$ cat config.mk
export PLATFORM = asap7
export DESIGN_NAME = matmul_share_arbiter
export DESIGN_NICKNAME = d
export VERILOG_FILES = /design/src/rtl/matmul_share_arbiter.sv
export SDC_FILE = /design/constraint.sdc
export NUM_CORES = 1
export LEC_CHECK = 0
export BUFFER_PORTS_ARGS = -buffer_cell BUFx2_ASAP7_75t_R
export CAP_MARGIN = 20
export CORE_UTILIZATION = 53
export CORNER = TC
export CTS_BUF_LIST = BUFx8_ASAP7_75t_R
export DETAILED_ROUTE_END_ITERATION = 6
export PLACE_DENSITY = 0.9
export SYNTH_ARGS = -nofsm -noshare
export SYNTH_HDL_FRONTEND = slang
export SYNTH_SLANG_ARGS = --single-unit
$ cat constraint.sdc
# times in ps, capacitances in fF
create_clock -name clk -period 690 [get_ports clk]
set_clock_uncertainty 15 [all_clocks]
set_input_delay 69 -clock clk [delete_from_list [all_inputs] [get_ports clk]]
set_output_delay 69 -clock clk [all_outputs]
set_load 1 [all_outputs]
$ cat src/rtl/matmul_share_arbiter.sv
// matmul_share_arbiter
//   Round-robin share of one sequential 2x2 matrix-multiply engine between
//   NUM_REQ requesters. A granted job's operands are latched, the engine is
//   walked through start -> done -> release, and the captured result is
//   returned on a valid/ready response channel tagged with the requester id.
//
// Ports
//   clk, rst_n           clock (rising edge), async active-low reset
//   req_valid/req_ready  per-requester handshake; req_ready is one-hot or zero
//   req_a/req_b          slice i = [32*i +: 32] = {x22,x21,x12,x11}, 8b each
//   mm_start/mm_done     level handshake to the engine
//   mm_a/mm_b/mm_c       latched operands out, 64b result {c22,c21,c12,c11} in
//   rsp_valid/rsp_ready  response handshake
//   rsp_id/rsp_c/rsp_err served requester, captured result, watchdog flag
//
// Optional feature macro: MATMUL_TIMEOUT_EN
//   Adds a TIMEOUT_CYCLES watchdog on the ISSUE state. When it fires, the
//   result is zeroed and rsp_err is raised. Without it rsp_err is tied 0.

module matmul_share_arbiter #(
  parameter int NUM_REQ        = 4,
  parameter int ID_W           = 2,
  parameter int TIMEOUT_CYCLES = 64
) (
  input  logic                 clk,
  input  logic                 rst_n,
  input  logic [NUM_REQ-1:0]   req_valid,
  output logic [NUM_REQ-1:0]   req_ready,
  input  logic [NUM_REQ*32-1:0] req_a,
  input  logic [NUM_REQ*32-1:0] req_b,
  output logic                 mm_start,
  output logic [31:0]          mm_a,
  output logic [31:0]          mm_b,
  input  logic [63:0]          mm_c,
  input  logic                 mm_done,
  output logic                 rsp_valid,
  input  logic                 rsp_ready,
  output logic [ID_W-1:0]      rsp_id,
  output logic [63:0]          rsp_c,
  output logic                 rsp_err
);

  if (NUM_REQ < 2 || NUM_REQ > 8 || (2**ID_W) < NUM_REQ || TIMEOUT_CYCLES < 1) begin : g_bad_param
    $error("matmul_share_arbiter: illegal parameter combination");
  end

  typedef enum logic [1:0] {IDLE, ISSUE, DRAIN, RESP} state_t;

  localparam logic [ID_W-1:0] LAST_ID = ID_W'(NUM_REQ - 1);

  state_t          state, state_nxt;
  logic [ID_W-1:0] rr_ptr;
  logic [ID_W-1:0] win_idx;
  logic            win_found;
  logic            grant;
  logic            tmo_hit;

  // Round-robin pick: the second pass (indices >= rr_ptr) overrides the
  // first (any index), so the wrap to index 0 only wins when nothing at or
  // above the pointer is requesting.
  always_comb begin
    win_found = 1'b0;
    win_idx   = '0;
    for (int i = NUM_REQ - 1; i >= 0; i--) begin
      if (req_valid[i]) begin
        win_found = 1'b1;
        win_idx   = ID_W'(i);
      end
    end
    for (int i = NUM_REQ - 1; i >= 0; i--) begin
      if (req_valid[i] && (i >= int'(rr_ptr))) begin
        win_found = 1'b1;
        win_idx   = ID_W'(i);
      end
    end
  end

  assign grant = (state == IDLE) && win_found;

  for (genvar i = 0; i < NUM_REQ; i++) begin : g_rdy
    assign req_ready[i] = (state == IDLE) && win_found &&
                          (win_idx == ID_W'(i)) && req_valid[i];
  end

  // State register
  always_ff @(posedge clk or negedge rst_n) begin
    if (!rst_n) state <= IDLE;
    else        state <= state_nxt;
  end

  // Next state. DRAIN waits for the engine to drop done so a new grant can
  // never see a stale done from the previous job.
  always_comb begin
    state_nxt = state;
    unique case (state)
      IDLE:    if (grant)               state_nxt = ISSUE;
      ISSUE:   if (mm_done || tmo_hit)  state_nxt = DRAIN;
      DRAIN:   if (!mm_done)            state_nxt = RESP;
      RESP:    if (rsp_ready)           state_nxt = IDLE;
      default:                          state_nxt = IDLE;
    endcase
  end

  // Datapath / registered outputs. mm_done in IDLE is deliberately ignored.
  always_ff @(posedge clk or negedge rst_n) begin
    if (!rst_n) begin
      rr_ptr    <= '0;
      mm_start  <= 1'b0;
      mm_a      <= '0;
      mm_b      <= '0;
      rsp_valid <= 1'b0;
      rsp_id    <= '0;
      rsp_c     <= '0;
    end else begin
      unique case (state)
        IDLE: if (grant) begin
          mm_a     <= req_a[32*win_idx +: 32];
          mm_b     <= req_b[32*win_idx +: 32];
          rsp_id   <= win_idx;
          rr_ptr   <= (win_idx == LAST_ID) ? '0 : win_idx + ID_W'(1);
          mm_start <= 1'b1;
        end
        ISSUE: if (mm_done) begin
          rsp_c    <= mm_c;
          mm_start <= 1'b0;
        end else if (tmo_hit) begin
          rsp_c    <= '0;
          mm_start <= 1'b0;
        end
        DRAIN: if (!mm_done) rsp_valid <= 1'b1;
        RESP:  if (rsp_ready) rsp_valid <= 1'b0;
        default: ;
      endcase
    end
  end

`ifdef MATMUL_TIMEOUT_EN
  localparam int TMO_W = $clog2(TIMEOUT_CYCLES + 1);

  logic [TMO_W-1:0] tmo_cnt;
  logic             err_q;

  // Fires on the TIMEOUT_CYCLES-th consecutive ISSUE cycle without done.
  assign tmo_hit = (state == ISSUE) && !mm_done &&
                   (tmo_cnt == TMO_W'(TIMEOUT_CYCLES - 1));

  always_ff @(posedge clk or negedge rst_n) begin
    if (!rst_n) begin
      tmo_cnt <= '0;
      err_q   <= 1'b0;
    end else begin
      if (state != ISSUE)      tmo_cnt <= '0;
      else if (!mm_done)       tmo_cnt <= tmo_cnt + TMO_W'(1);
      if (tmo_hit)                          err_q <= 1'b1;
      else if (state == RESP && rsp_ready)  err_q <= 1'b0;
    end
  end

  assign rsp_err = err_q;
`else
  assign tmo_hit = 1'b0;
  assign rsp_err = 1'b0;
`endif

endmodule
$ cat asap7_excerpts/config.mk
# Excerpt of asap7/config.mk
# The design's config.mk overrides what is set with ?=.
export DONT_USE_CELLS          = *x1p*_ASAP7* *xp*_ASAP7*
export DONT_USE_CELLS          += SDF* ICG*
export PLACE_DENSITY ?= 0.60
export MIN_ROUTING_LAYER       ?= M2
export MIN_CLK_ROUTING_LAYER   ?= M4
export MAX_ROUTING_LAYER       ?= M7
$ cat asap7_excerpts/tech.lef
# Excerpt of asap7/lef/asap7_tech_1x_201209.lef
LAYER M1
  TYPE ROUTING ;
  DIRECTION VERTICAL ;
  PITCH 0.036 ;
  WIDTH 0.018 ;
END M1
LAYER M2
  TYPE ROUTING ;
  DIRECTION HORIZONTAL ;
  WIDTH 0.018 ;
  PITCH 0.045 0.036 ;
END M2
LAYER M3
  TYPE ROUTING ;
  DIRECTION VERTICAL ;
  PITCH 0.036 ;
  WIDTH 0.018 ;
END M3
LAYER M4
  TYPE ROUTING ;
  DIRECTION HORIZONTAL ;
  PITCH 0.048 ;
  WIDTH 0.024 ;
END M4
LAYER M5
  TYPE ROUTING ;
  DIRECTION VERTICAL ;
  PITCH 0.048 ;
  WIDTH 0.024 ;
END M5
LAYER M6
  TYPE ROUTING ;
  DIRECTION HORIZONTAL ;
  PITCH 0.064 ;
  WIDTH 0.032 ;
END M6
LAYER M7
  TYPE ROUTING ;
  DIRECTION VERTICAL ;
  PITCH 0.064 ;
  WIDTH 0.032 ;
  TYPE ROUTING ;
  DIRECTION VERTICAL ;
END M7
# Excerpt of asap7/lef/asap7sc7p5t_28_R_1x_220121a.lef
SITE asap7sc7p5t
  CLASS CORE ;
  SIZE 0.054 BY 0.270 ;
END asap7sc7p5t
$ cat asap7_excerpts/setRC.tcl
# Excerpt of asap7/setRC.tcl
# kohm/um and fF/um, for estimates until the routed wires are extracted.
set_layer_rc -layer M2 -resistance 4.62311E-02 -capacitance 1.84542E-01
set_layer_rc -layer M3 -resistance 3.63251E-02 -capacitance 1.53955E-01
set_layer_rc -layer M4 -resistance 2.03083E-02 -capacitance 1.89434E-01
set_layer_rc -layer M5 -resistance 1.93005E-02 -capacitance 1.71593E-01
set_layer_rc -layer M6 -resistance 1.18619E-02 -capacitance 1.76146E-01
set_layer_rc -layer M7 -resistance 1.25311E-02 -capacitance 1.47030E-01
set_wire_rc -signal -resistance 3.23151E-02 -capacitance 1.73323E-01
set_wire_rc -clock -resistance 5.13971E-02 -capacitance 1.44549E-01
$ cat asap7_excerpts/cells.lib
/* An excerpt, not the whole library; the values are those that the flow read. It holds, for a
   selection of cell families, the type with the most total area after synthesis. It also covers
   part of the worst setup path after layout. Delay tables are given for some arcs of that path, cut
   to the rows and columns near its slews and loads. Where several tables fit an arc's edges, the
   slowest sets its delay; tables that set no delay on this path are left out. Units and nominal
   conditions, the same in each file, are given once. Everything else is left out. */
/* asap7/lib/NLDM/asap7sc7p5t_AO_RVT_TT_nldm_211120.lib.gz */
library (asap7sc7p5t_AO_RVT_TT_nldm_211120) {
  delay_model : table_lookup;
  capacitive_load_unit (1,ff);
  leakage_power_unit : "1pW";
  time_unit : "1ps";
  voltage_unit : "1V";
  nom_temperature : 25;
  nom_voltage : 0.7;
  operating_conditions (PVT_0P7V_25C) {
    process : 1;
    temperature : 25;
    voltage : 0.7;
  }
  lu_table_template (delay_template_7x7_x1) {
    variable_1 : input_net_transition;
    variable_2 : total_output_net_capacitance;
  }
  cell (AO21x1_ASAP7_75t_R) {
    area : 0.08748;
    leakage_power () {
      value : 121.333;
    }
    pin (Y) {
      direction : output;
      function : "(A1 * A2) + (B)";
    }
    pin (A1) {
      direction : input;
      capacitance : 0.556025;
    }
    pin (A2) {
      direction : input;
      capacitance : 0.57002;
    }
    pin (B) {
      direction : input;
      capacitance : 0.570737;
    }
  }
  cell (AO21x2_ASAP7_75t_R) {
    area : 0.10206;
    pin (Y) {
      direction : output;
      function : "(A1 * A2) + (B)";
      timing () {
        related_pin : "B";
        timing_sense : positive_unate;
        timing_type : combinational;
        when : "(!A1 * A2)";
        cell_fall (delay_template_7x7_x1) {
          index_1 ("5, 10");
          index_2 ("1.44, 2.88, 5.76");
          values ( \
            "25.3696, 28.8538, 34.6081", \
            "26.6295, 30.1124, 35.8648" \
          );
        }
      }
    }
    pin (A1) {
      direction : input;
      capacitance : 0.556339;
    }
    pin (A2) {
      direction : input;
      capacitance : 0.5718;
    }
    pin (B) {
      direction : input;
      capacitance : 0.572446;
    }
  }
  cell (AOI221x1_ASAP7_75t_R) {
    area : 0.20412;
    pin (Y) {
      direction : output;
      function : "(!A1 * !B1 * !C) + (!A1 * !B2 * !C) + (!A2 * !B1 * !C) + (!A2 * !B2 * !C)";
      timing () {
        related_pin : "A2";
        timing_sense : negative_unate;
        timing_type : combinational;
        when : "(A1 * B1 * !B2 * !C)";
        cell_rise (delay_template_7x7_x1) {
          index_1 ("5, 10, 20, 40");
          index_2 ("0.72, 1.44");
          values ( \
            "14.4664, 18.6713", \
            "15.8554, 20.0742", \
            "18.1658, 22.3926", \
            "21.5307, 26.2308" \
          );
        }
      }
    }
    pin (A1) {
      direction : input;
      capacitance : 0.882277;
    }
    pin (A2) {
      direction : input;
      capacitance : 0.835462;
    }
    pin (B1) {
      direction : input;
      capacitance : 0.88196;
    }
    pin (B2) {
      direction : input;
      capacitance : 0.841105;
    }
    pin (C) {
      direction : input;
      capacitance : 0.869254;
    }
  }
}
/* asap7/lib/NLDM/asap7sc7p5t_INVBUF_RVT_TT_nldm_220122.lib.gz */
library (asap7sc7p5t_INVBUF_RVT_TT_nldm_211120) {
  lu_table_template (delay_template_7x7_x1) {
    variable_1 : input_net_transition;
    variable_2 : total_output_net_capacitance;
  }
  cell (BUFx2_ASAP7_75t_R) {
    area : 0.0729;
    pin (Y) {
      direction : output;
      function : "A";
      timing () {
        related_pin : "A";
        timing_sense : positive_unate;
        timing_type : combinational;
        cell_rise (delay_template_7x7_x1) {
          index_1 ("5, 10, 20, 40");
          index_2 ("1.44, 2.88");
          values ( \
            "17.1391, 20.4947", \
            "18.9382, 22.2233", \
            "22.2077, 25.515", \
            "27.6291, 31.04" \
          );
        }
      }
    }
    pin (A) {
      direction : input;
      capacitance : 0.534279;
    }
  }
  cell (BUFx3_ASAP7_75t_R) {
    area : 0.08748;
    pin (Y) {
      direction : output;
      function : "A";
      timing () {
        related_pin : "A";
        timing_sense : positive_unate;
        timing_type : combinational;
        cell_rise (delay_template_7x7_x1) {
          index_1 ("20, 40");
          index_2 ("46.08, 92.16");
          values ( \
            "80.6707, 141.619", \
            "85.9752, 146.954" \
          );
        }
      }
    }
    pin (A) {
      direction : input;
      capacitance : 0.62959;
    }
  }
  cell (INVx1_ASAP7_75t_R) {
    area : 0.04374;
    leakage_power () {
      value : 51.1588;
    }
    pin (Y) {
      direction : output;
      function : "!A";
    }
    pin (A) {
      direction : input;
      capacitance : 0.619928;
    }
  }
}
/* asap7/lib/NLDM/asap7sc7p5t_SEQ_RVT_TT_nldm_220123.lib */
library (asap7sc7p5t_SEQ_RVT_TT_nldm_220123) {
  lu_table_template (delay_template_7x7) {
    variable_1 : input_net_transition;
    variable_2 : total_output_net_capacitance;
  }
  cell (DFFASRHQNx1_ASAP7_75t_R) {
    area : 0.37908;
    leakage_power () {
      value : 288.555;
    }
    pin (QN) {
      direction : output;
      function : "IQN";
      timing () {
        related_pin : "CLK";
        timing_sense : non_unate;
        timing_type : rising_edge;
        cell_fall (delay_template_7x7) {
          index_1 ("10, 20");
          index_2 ("1.44, 2.88, 5.76");
          values ( \
            "59.8579, 68.9454, 82.3745", \
            "63.2169, 72.3062, 85.7377" \
          );
        }
      }
    }
    pin (CLK) {
      direction : input;
      capacitance : 0.462899;
    }
    pin (D) {
      direction : input;
      capacitance : 0.561679;
    }
    pin (RESETN) {
      direction : input;
      capacitance : 0.73979;
    }
    pin (SETN) {
      direction : input;
      capacitance : 1.07945;
    }
    ff (IQN,IQNN) {
      clear : "!SETN";
      clocked_on : "CLK";
      next_state : "!D";
      preset : "!RESETN";
    }
  }
}
/* asap7/lib/NLDM/asap7sc7p5t_SIMPLE_RVT_TT_nldm_211120.lib.gz */
library (asap7sc7p5t_SIMPLE_RVT_TT_nldm_211120) {
  lu_table_template (delay_template_7x7_x1) {
    variable_1 : input_net_transition;
    variable_2 : total_output_net_capacitance;
  }
  cell (AND2x2_ASAP7_75t_R) {
    area : 0.08748;
    leakage_power () {
      value : 149.786;
    }
    pin (Y) {
      direction : output;
      function : "(A * B)";
      timing () {
        related_pin : "A";
        timing_sense : positive_unate;
        timing_type : combinational;
        cell_rise (delay_template_7x7_x1) {
          index_1 ("160, 320");
          index_2 ("1.44, 2.88, 5.76");
          values ( \
            "39.8193, 43.8073, 50.371", \
            "48.5292, 52.9211, 59.8554" \
          );
        }
        cell_fall (delay_template_7x7_x1) {
          index_1 ("40, 80, 160");
          index_2 ("1.44, 2.88, 5.76");
          values ( \
            "32.0602, 35.2617, 40.5906", \
            "42.0096, 45.4473, 51.0381", \
            "56.0245, 59.8294, 65.762" \
          );
        }
      }
    }
    pin (A) {
      direction : input;
      capacitance : 0.483326;
    }
    pin (B) {
      direction : input;
      capacitance : 0.526322;
    }
  }
  cell (NOR2x1_ASAP7_75t_R) {
    area : 0.08748;
    leakage_power () {
      value : 82.0628;
    }
    pin (Y) {
      direction : output;
      function : "(!A * !B)";
    }
    pin (A) {
      direction : input;
      capacitance : 1.00136;
    }
    pin (B) {
      direction : input;
      capacitance : 1.01718;
    }
  }
}
# Yosys cells after proc, flatten, opt, wreduce, memory -nomap -nowiden
# Index checks and enable logic that the tools add are counted.
dict set report op_classes {
  n_mux 27
  add_sub_neg 1
  n_eq_ne 10
  shifts 2
  reduce_logical 21
  n_lt_le_gt_ge 3
}
# op n
set ops {}
lappend ops {{128-bit by 8-bit indexed part select with 32-bit output} 2}
lappend ops {{64-bit two-way mux} 1}
lappend ops {{2-bit two-way mux} 12}
lappend ops {{1-bit logical AND} 12}
lappend ops {{1-bit two-way mux} 11}
lappend ops {{2-bit == test, second input constant} 4}
lappend ops {{2-bit != test, second input constant} 4}
lappend ops {{2-bit one-hot mux with 4 select lines} 1}
lappend ops {{3-bit AND reduction} 2}
lappend ops {{2-bit by 1-bit == test with 1-bit output, second input constant} 2}
lappend ops {{1-bit by 2-bit >= comparator with 1-bit output, first input constant} 2}
lappend ops {{2-bit logical NOT} 2}
lappend ops {{1-bit one-hot mux with 2 select lines} 2}
lappend ops {{2-bit AND reduction} 2}
lappend ops {{4-bit AND reduction} 1}
lappend ops {{2-bit nonzero test} 2}
lappend ops {{2-bit by 1-bit adder with 2-bit output, second input constant} 1}
lappend ops {{2-bit >= comparator, first input constant} 1}
dict set report totals {
  register_bits 136
  output_inout_bits 137
  wordCells 72
  input_bits 328
}

# Logic depth before layout (Yosys ltp)
dict set report depth {
  ltp_word 10
  ltp_mapped 8
  mapped_depth_nobuf 6
}

# Worst setup path before layout
# OpenSTA, ideal clock, no wires.
dict set report synth_path {
  kind {reg-to-output}
  startpoint {reg rr_ptr[1]}
  endpoint {out req_ready[0]}
  path_stages_with_launch 7
  arrival_ps 256.3
  n_path_buf 2
  setup_slack_ps 349.7
  path_cell_list {DFFASRHQNx1 AND2x2 AO21x2 AO221x2 BUFx3 BUFx2 AND2x2}
}
dict set report synth_via {
  elab_chain_len 8
  word_cells_on_any_way 16
  cone_classes {order compare (3); mux (6); reduce/logical (7)}
}
# item line
set synth_lines {}
lappend synth_lines {{start: declaration} 52} ;# logic [ID_W-1:0] rr_ptr;
lappend synth_lines {{start signal: assignment} 120} ;# rr_ptr <= (win_idx == LAST_ID) ? '0 : win_idx + ID_W'(1);
lappend synth_lines {{2-bit >= comparator} 71} ;# if (req_valid[i] && (i >= int'(rr_ptr))) begin
lappend synth_lines {{1-bit logical AND} 71}
lappend synth_lines {{2-bit two-way mux or 1-bit two-way mux (tied branches) (3 in series)} 71}
lappend synth_lines {{2-bit logical NOT or 1-bit logical AND (tied branches)} {82, 81}}
lappend synth_lines {{1-bit logical AND *} 81} ;# assign req_ready[i] = (state == IDLE) && win_found &&
lappend synth_lines {{1-bit logical AND *} 82} ;# (win_idx == ID_W'(i)) && req_valid[i];
lappend synth_lines {{end: declaration} 28} ;# output logic [NUM_REQ-1:0] req_ready,
# Every way passes the cells marked *; elsewhere a longest branch is shown, timed or not.

# Final worst setup path
dict set report layout_path {
  startpoint {reg rr_ptr[1]}
  endpoint {out req_ready[1]}
}
dict set report layout_via {
  elab_chain_len 8
  word_cells_on_any_way 16
  cone_classes {order compare (3); eq/ne (1); mux (6); reduce/logical (6)}
}
# item line
set layout_lines {}
lappend layout_lines {{2-bit >= comparator} 71}
lappend layout_lines {{1-bit logical AND} 71}
lappend layout_lines {{2-bit two-way mux or 1-bit two-way mux (tied branches) (3 in series)} 71}
lappend layout_lines {{2-bit by 1-bit == test with 1-bit output or 1-bit logical AND (tied branches)} {82, 81}}
lappend layout_lines {{1-bit logical AND *} 81}
lappend layout_lines {{1-bit logical AND *} 82}
# Marked as above.

# Cells and area after synthesis, for the excerpt's cell types
# cell n area_um2
set synth_cells_by_type {}
lappend synth_cells_by_type {DFFASRHQNx1 136 51.555}
lappend synth_cells_by_type {AND2x2 165 14.434}
lappend synth_cells_by_type {AO21x1 134 11.722}
lappend synth_cells_by_type {INVx1 138 6.036}
lappend synth_cells_by_type {NOR2x1 65 5.686}
lappend synth_cells_by_type {BUFx2 60 4.374}
lappend synth_cells_by_type {BUFx3 5 0.437}
lappend synth_cells_by_type {AOI221x1 1 0.204}
lappend synth_cells_by_type {AO21x2 1 0.102}
lappend synth_cells_by_type {{other types (19)} 194 22.686}
lappend synth_cells_by_type {{all cells} 899 117.238}

# Slew, load and delay along the final worst setup path
# With extracted wires. A load is pins plus wire; the timer also models wire resistance, so a delay can differ from the table's value at that load.
dict set report layout_launch {
  kind {reg-to-output}
  launch_clock_arrival_ps 63.2
}
# cell arc edge_in_out wire_delay_in_ps input_slew_ps fanout output_load_fF arc_delay_ps
set layout_arcs {}
lappend layout_arcs {DFFASRHQNx1 {CLK to QN} {rise to fall} 0.0 17.3 5 4.45 78.4}
lappend layout_arcs {AND2x2 {A to Y} {fall to fall} 0.6 50.8 1 0.67 33.0}
lappend layout_arcs {AO21x2 {B to Y} {fall to fall} 0.1 8.9 3 2.78 29.5}
lappend layout_arcs {AOI221x1 {A2 to Y} {fall to rise} 0.1 16.1 1 0.70 17.1}
lappend layout_arcs {BUFx3 {A to Y} {rise to rise} 0.1 23.6 98 67.68 92.6}
lappend layout_arcs {AND2x2 {A to Y} {rise to rise} 34.2 246.3 1 0.67 42.3}
lappend layout_arcs {BUFx2 {A to Y} {rise to rise} 0.0 14.0 1 1.22 19.7}
dict set report layout_path_end {
  arrival_ps 411.0
  required_time_ps 606.0
  setup_slack_ps 195.0
}

==> flow_metrics.py <==
metrics = {
    "sta": {
        "maxClockFrequency_mhz": 2020,
        "fin_crit_ps": 495.0,
        "setup_viol": 0,
        "post-route-period-util": 0.7173,
        "worst_slew_pin_slew_ps": 290.6,
        "finalSetupTns_ps": 0,
        "maxSlewHeadroom": 0.09177,
        "drv_slew": 0,
        "hold_violations_final": 0,
        "grt_setup_unrepaired": "no",
    },
    "clock_network": {
        "hold_buffers": 0,
        "cts_tree": "built",
        "number_of_buffers_inserted_during_clock_tree_synthesis": 17,
        "cts.sinks": 136,
        "htree_levels": 4,
        "clock_tree_buf_depth": 2,
        "clkLatencyLatePin_ps": 63,
        "clock_tree_root_driver_cell": "BUFx8_ASAP7_75t_R",
        "cts.repair.resized": 0,
        "worst_setup_hold_path_clk_slew_ps": 18,
        "post-cts-setup-buffers": 0,
    },
    "finish": {
        "layout.cells.most_common": "BUFx2_ASAP7_75t_R",
        "nets": 1783,
        "insertedDiodeCount": 0,
        "drive_above_1_share": 0.5048,
        "stdcell_count": 1576,
        "filler_cell_count": 1109,
        "layout.cells.most_common_list": "BUFx2_ASAP7_75t_R (462), AND2x2_ASAP7_75t_R (165), INVx1_ASAP7_75t_R (139)",
        "area.growth.synth_to_final_pct": 37.38,
    },
    "synth": {
        "synth_area_um2": 117.2,
        "yosys.area.top_type": "DFFASRHQNx1_ASAP7_75t_R",
        "syn_inst": 899,
        "synthSimpleGateAreaFrac": 0.2067,
        "ys_seq_elements": 136,
        "yosys_warn_count": 1,
        "ys_seq_area_frac": 0.4397,
        "synth_async_sr_flop_share": 1.000,
        "synthDistinctLibCells": 28,
        "synth.top_cell.area_share": 0.4397,
        "synth_adder_area_share": 0,
        "synth_xor_xnor_area_share": 0.001368,
        "synth_flop_cell": "DFFASRHQNx1_ASAP7_75t_R",
        "combinational_family_with_the_most_area_after_synthesis": "compound AO/OA/AOI/OAI gates",
        "synth.area.top_cells": "DFFASRHQNx1_ASAP7_75t_R (44%), AND2x2_ASAP7_75t_R (12%), AO21x1_ASAP7_75t_R (10%), AO221x1_ASAP7_75t_R (8.0%), INVx1_ASAP7_75t_R (5.1%)",
        "post_synth.cell_area_avg_um2": 0.1304,
        "synth_compound_area_frac": 0.2554,
    },
    "power_and_ir_drop": {
        "p_seq_frac": 0.342,
        "power.static_leakage_nw": 111.4,
        "pwr-share-comb": 0.515,
        "power_frac_clock": 0.143,
        "intPower_w": 0.0008764,
        "ir_drop_uv": 3121,
        "power.density_mw_per_mm2": 8620,
        "sw_frac_of_total": 0.3686,
        "p_switching_w": 0.0005118,
    },
    "worst_setup_path": {
        "crit_path_top_delay_cell": "BUFx3_ASAP7_75t_R",
        "critPathKind": "register to output pin",
        "path_max_fanout": 98,
        "critical_path_required_ps": 606,
        "path_cells": "AND2x2, AO21x2, AOI221x1, BUFx3, AND2x2, BUFx2",
        "critPathArrivalTime_ps": 411,
        "crit_path_start_kind": "register",
        "worst_path_most_repeated_cell": "AND2x2_ASAP7_75t_R",
        "critical_path.max_stage_delay_ps": 93,
        "critical_path.endpoint_type": "output pin",
    },
    "outcome": {
        "status": "finished clean",
    },
    "run": {
        "timing.max_cap.violations": 0,
    },
    "grt": {
        "grt_usage": 0.1440,
        "grt_start_max_net_pins": 130,
        "first_pass_grt_wire_length_mm": 5.173,
        "grt_remaining_overflow": 0,
        "first_global_vias": 9847,
    },
    "floorplanning": {
        "initial_core_util": 0.5435,
        "die_h_um": 16.87,
        "fp.dieW_um": 16.87,
        "rows": 54,
        "core_area_um2": 215.7,
        "die-area_um2": 284.7,
        "io_pins": 465,
    },
    "drt": {
        "dr.first_iter.drc_count": 282,
        "post_drt_via_cell_ratio": 6.709,
        "drc_violations_left": 0,
        "final_antenna_net_count": 0,
        "firstDrtPassIters": 4,
        "routedWlPerCell_um": 2.203,
        "routed-via-count": 10570,
        "postRouteWirelength_mm": 3.472,
    },
    "place": {
        "hpwlAfterDp_mm": 2.719,
        "port_buffers": 463,
        "dp.cells": 1544,
        "place_congestion": 0.5746,
    },
    "min_path": {
        "hold_path_class": "input pin to register",
    },
}
layer usage:
metal | track usage | vias up | routed length, µm
M7 | 0 | - | 0
M6 | 0 | 2 | 0
M5 | 0.06602 | 4 | 280
M4 | 0.09935 | 264 | 682
M3 | 0.2623 | 1042 | 1500
M2 | 0.2911 | 5332 | 1008
M1 | - | 3930 | -
path summary, 6_finish.rpt:
path	depth (start not counted)	endpoint	slack [ps]	from
setup / recovery	6	req_ready[1]	195	rr_ptr[1]$_DFFE_PN0P_
hold / removal	2	rsp_c[20]$_DFFE_PN0P_	10	mm_c[20]
setup reg to reg	7	mm_b[10]$_DFFE_PN0P_	257	rr_ptr[1]$_DFFE_PN0P_
hold reg to reg	1	mm_start$_DFFE_PN0P_	42	mm_start$_DFFE_PN0P_
max in group asynchronous	2	mm_b[28]$_DFFE_PN0P_	450	rst_n
min in group asynchronous	1	rsp_c[39]$_DFFE_PN0P_	10	rst_n
synth_stat cells, types with 4 or more instances:
cell,number
AND2x2_ASAP7_75t_R,165
INVx1_ASAP7_75t_R,138
DFFASRHQNx1_ASAP7_75t_R,136
AO21x1_ASAP7_75t_R,134
NOR2x1_ASAP7_75t_R,65
AO221x1_ASAP7_75t_R,64
BUFx2_ASAP7_75t_R,60
NAND2x1_ASAP7_75t_R,36
OA211x2_ASAP7_75t_R,35
OA21x2_ASAP7_75t_R,34
AND3x1_ASAP7_75t_R,5
BUFx3_ASAP7_75t_R,5
AOI21x1_ASAP7_75t_R,4
registers in the layout, indices dropped and copies added, names as in the netlist:
name       count
mm_a          32
mm_b          32
mm_start       1
rr_ptr         2
rsp_c         64
rsp_id         2
rsp_valid      1
state          2
per-stage QoR:
stage	setup slack (ps)	power (W)	instance area [µm²]	util	hold WS, ps
final	195.0	0.001388	161.1	0.7466	9.721
after global routing	185.6	0.001436	161.1	0.7466	5.708
after CTS	202.7	0.001388	161.1	0.7466	8.107
after detailed placement	258.5	0.001191	155.6	0.7213	43.16
after global placement	262.4	0.001180	155.6	0.7213	42.07
after floorplan	349.7	0.0009877	123.1	-	32.84
power groups by stage:
stage / Sequential, W / Clock (W) / Combinational, W
global route: 0.000480 / 0.000207 / 0.000749
floorplan: 0.000469 / 0 / 0.000519
finish: 0.000475 / 0.000199 / 0.000715
detailed placement: 0.000480 / 0 / 0.000711
global placement: 0.000477 / 0 / 0.000703
CTS: 0.000475 / 0.000200 / 0.000714
area by class of cell:
type                       instances  area (µm²)  area share
tie                              137       5.992     0.03720
clock buffer                      17       2.974     0.01847
timing repair buffer             469       34.42      0.2137
sequential                       136       51.55      0.3201
inverter                         140       6.153     0.03820
tap                              108       3.149     0.01955
clock inverter                    15       2.479     0.01539
multi-input combinational        554       54.34      0.3374
critical path: cells and delay by family, from the launching register on:
| kind | cells | cell delay [ps] |
|---|---|---|
| DFF | 1 | 78 |
| AOI/OAI and AO/OA | 2 | 47 |
| buffers and inverters | 2 | 112 |
| and+or+nand+nor | 2 | 75 |
logic make-up after synthesis:
kind of cell              count (synthesis)
and+or+nand+nor                         276
buffers and inverters                   207
xor gates and xnor gates                  1
other                                     2
DFF                                     136
AOI/OAI and AO/OA                       277
No activity file was read; power rests on OpenSTA's default activity.
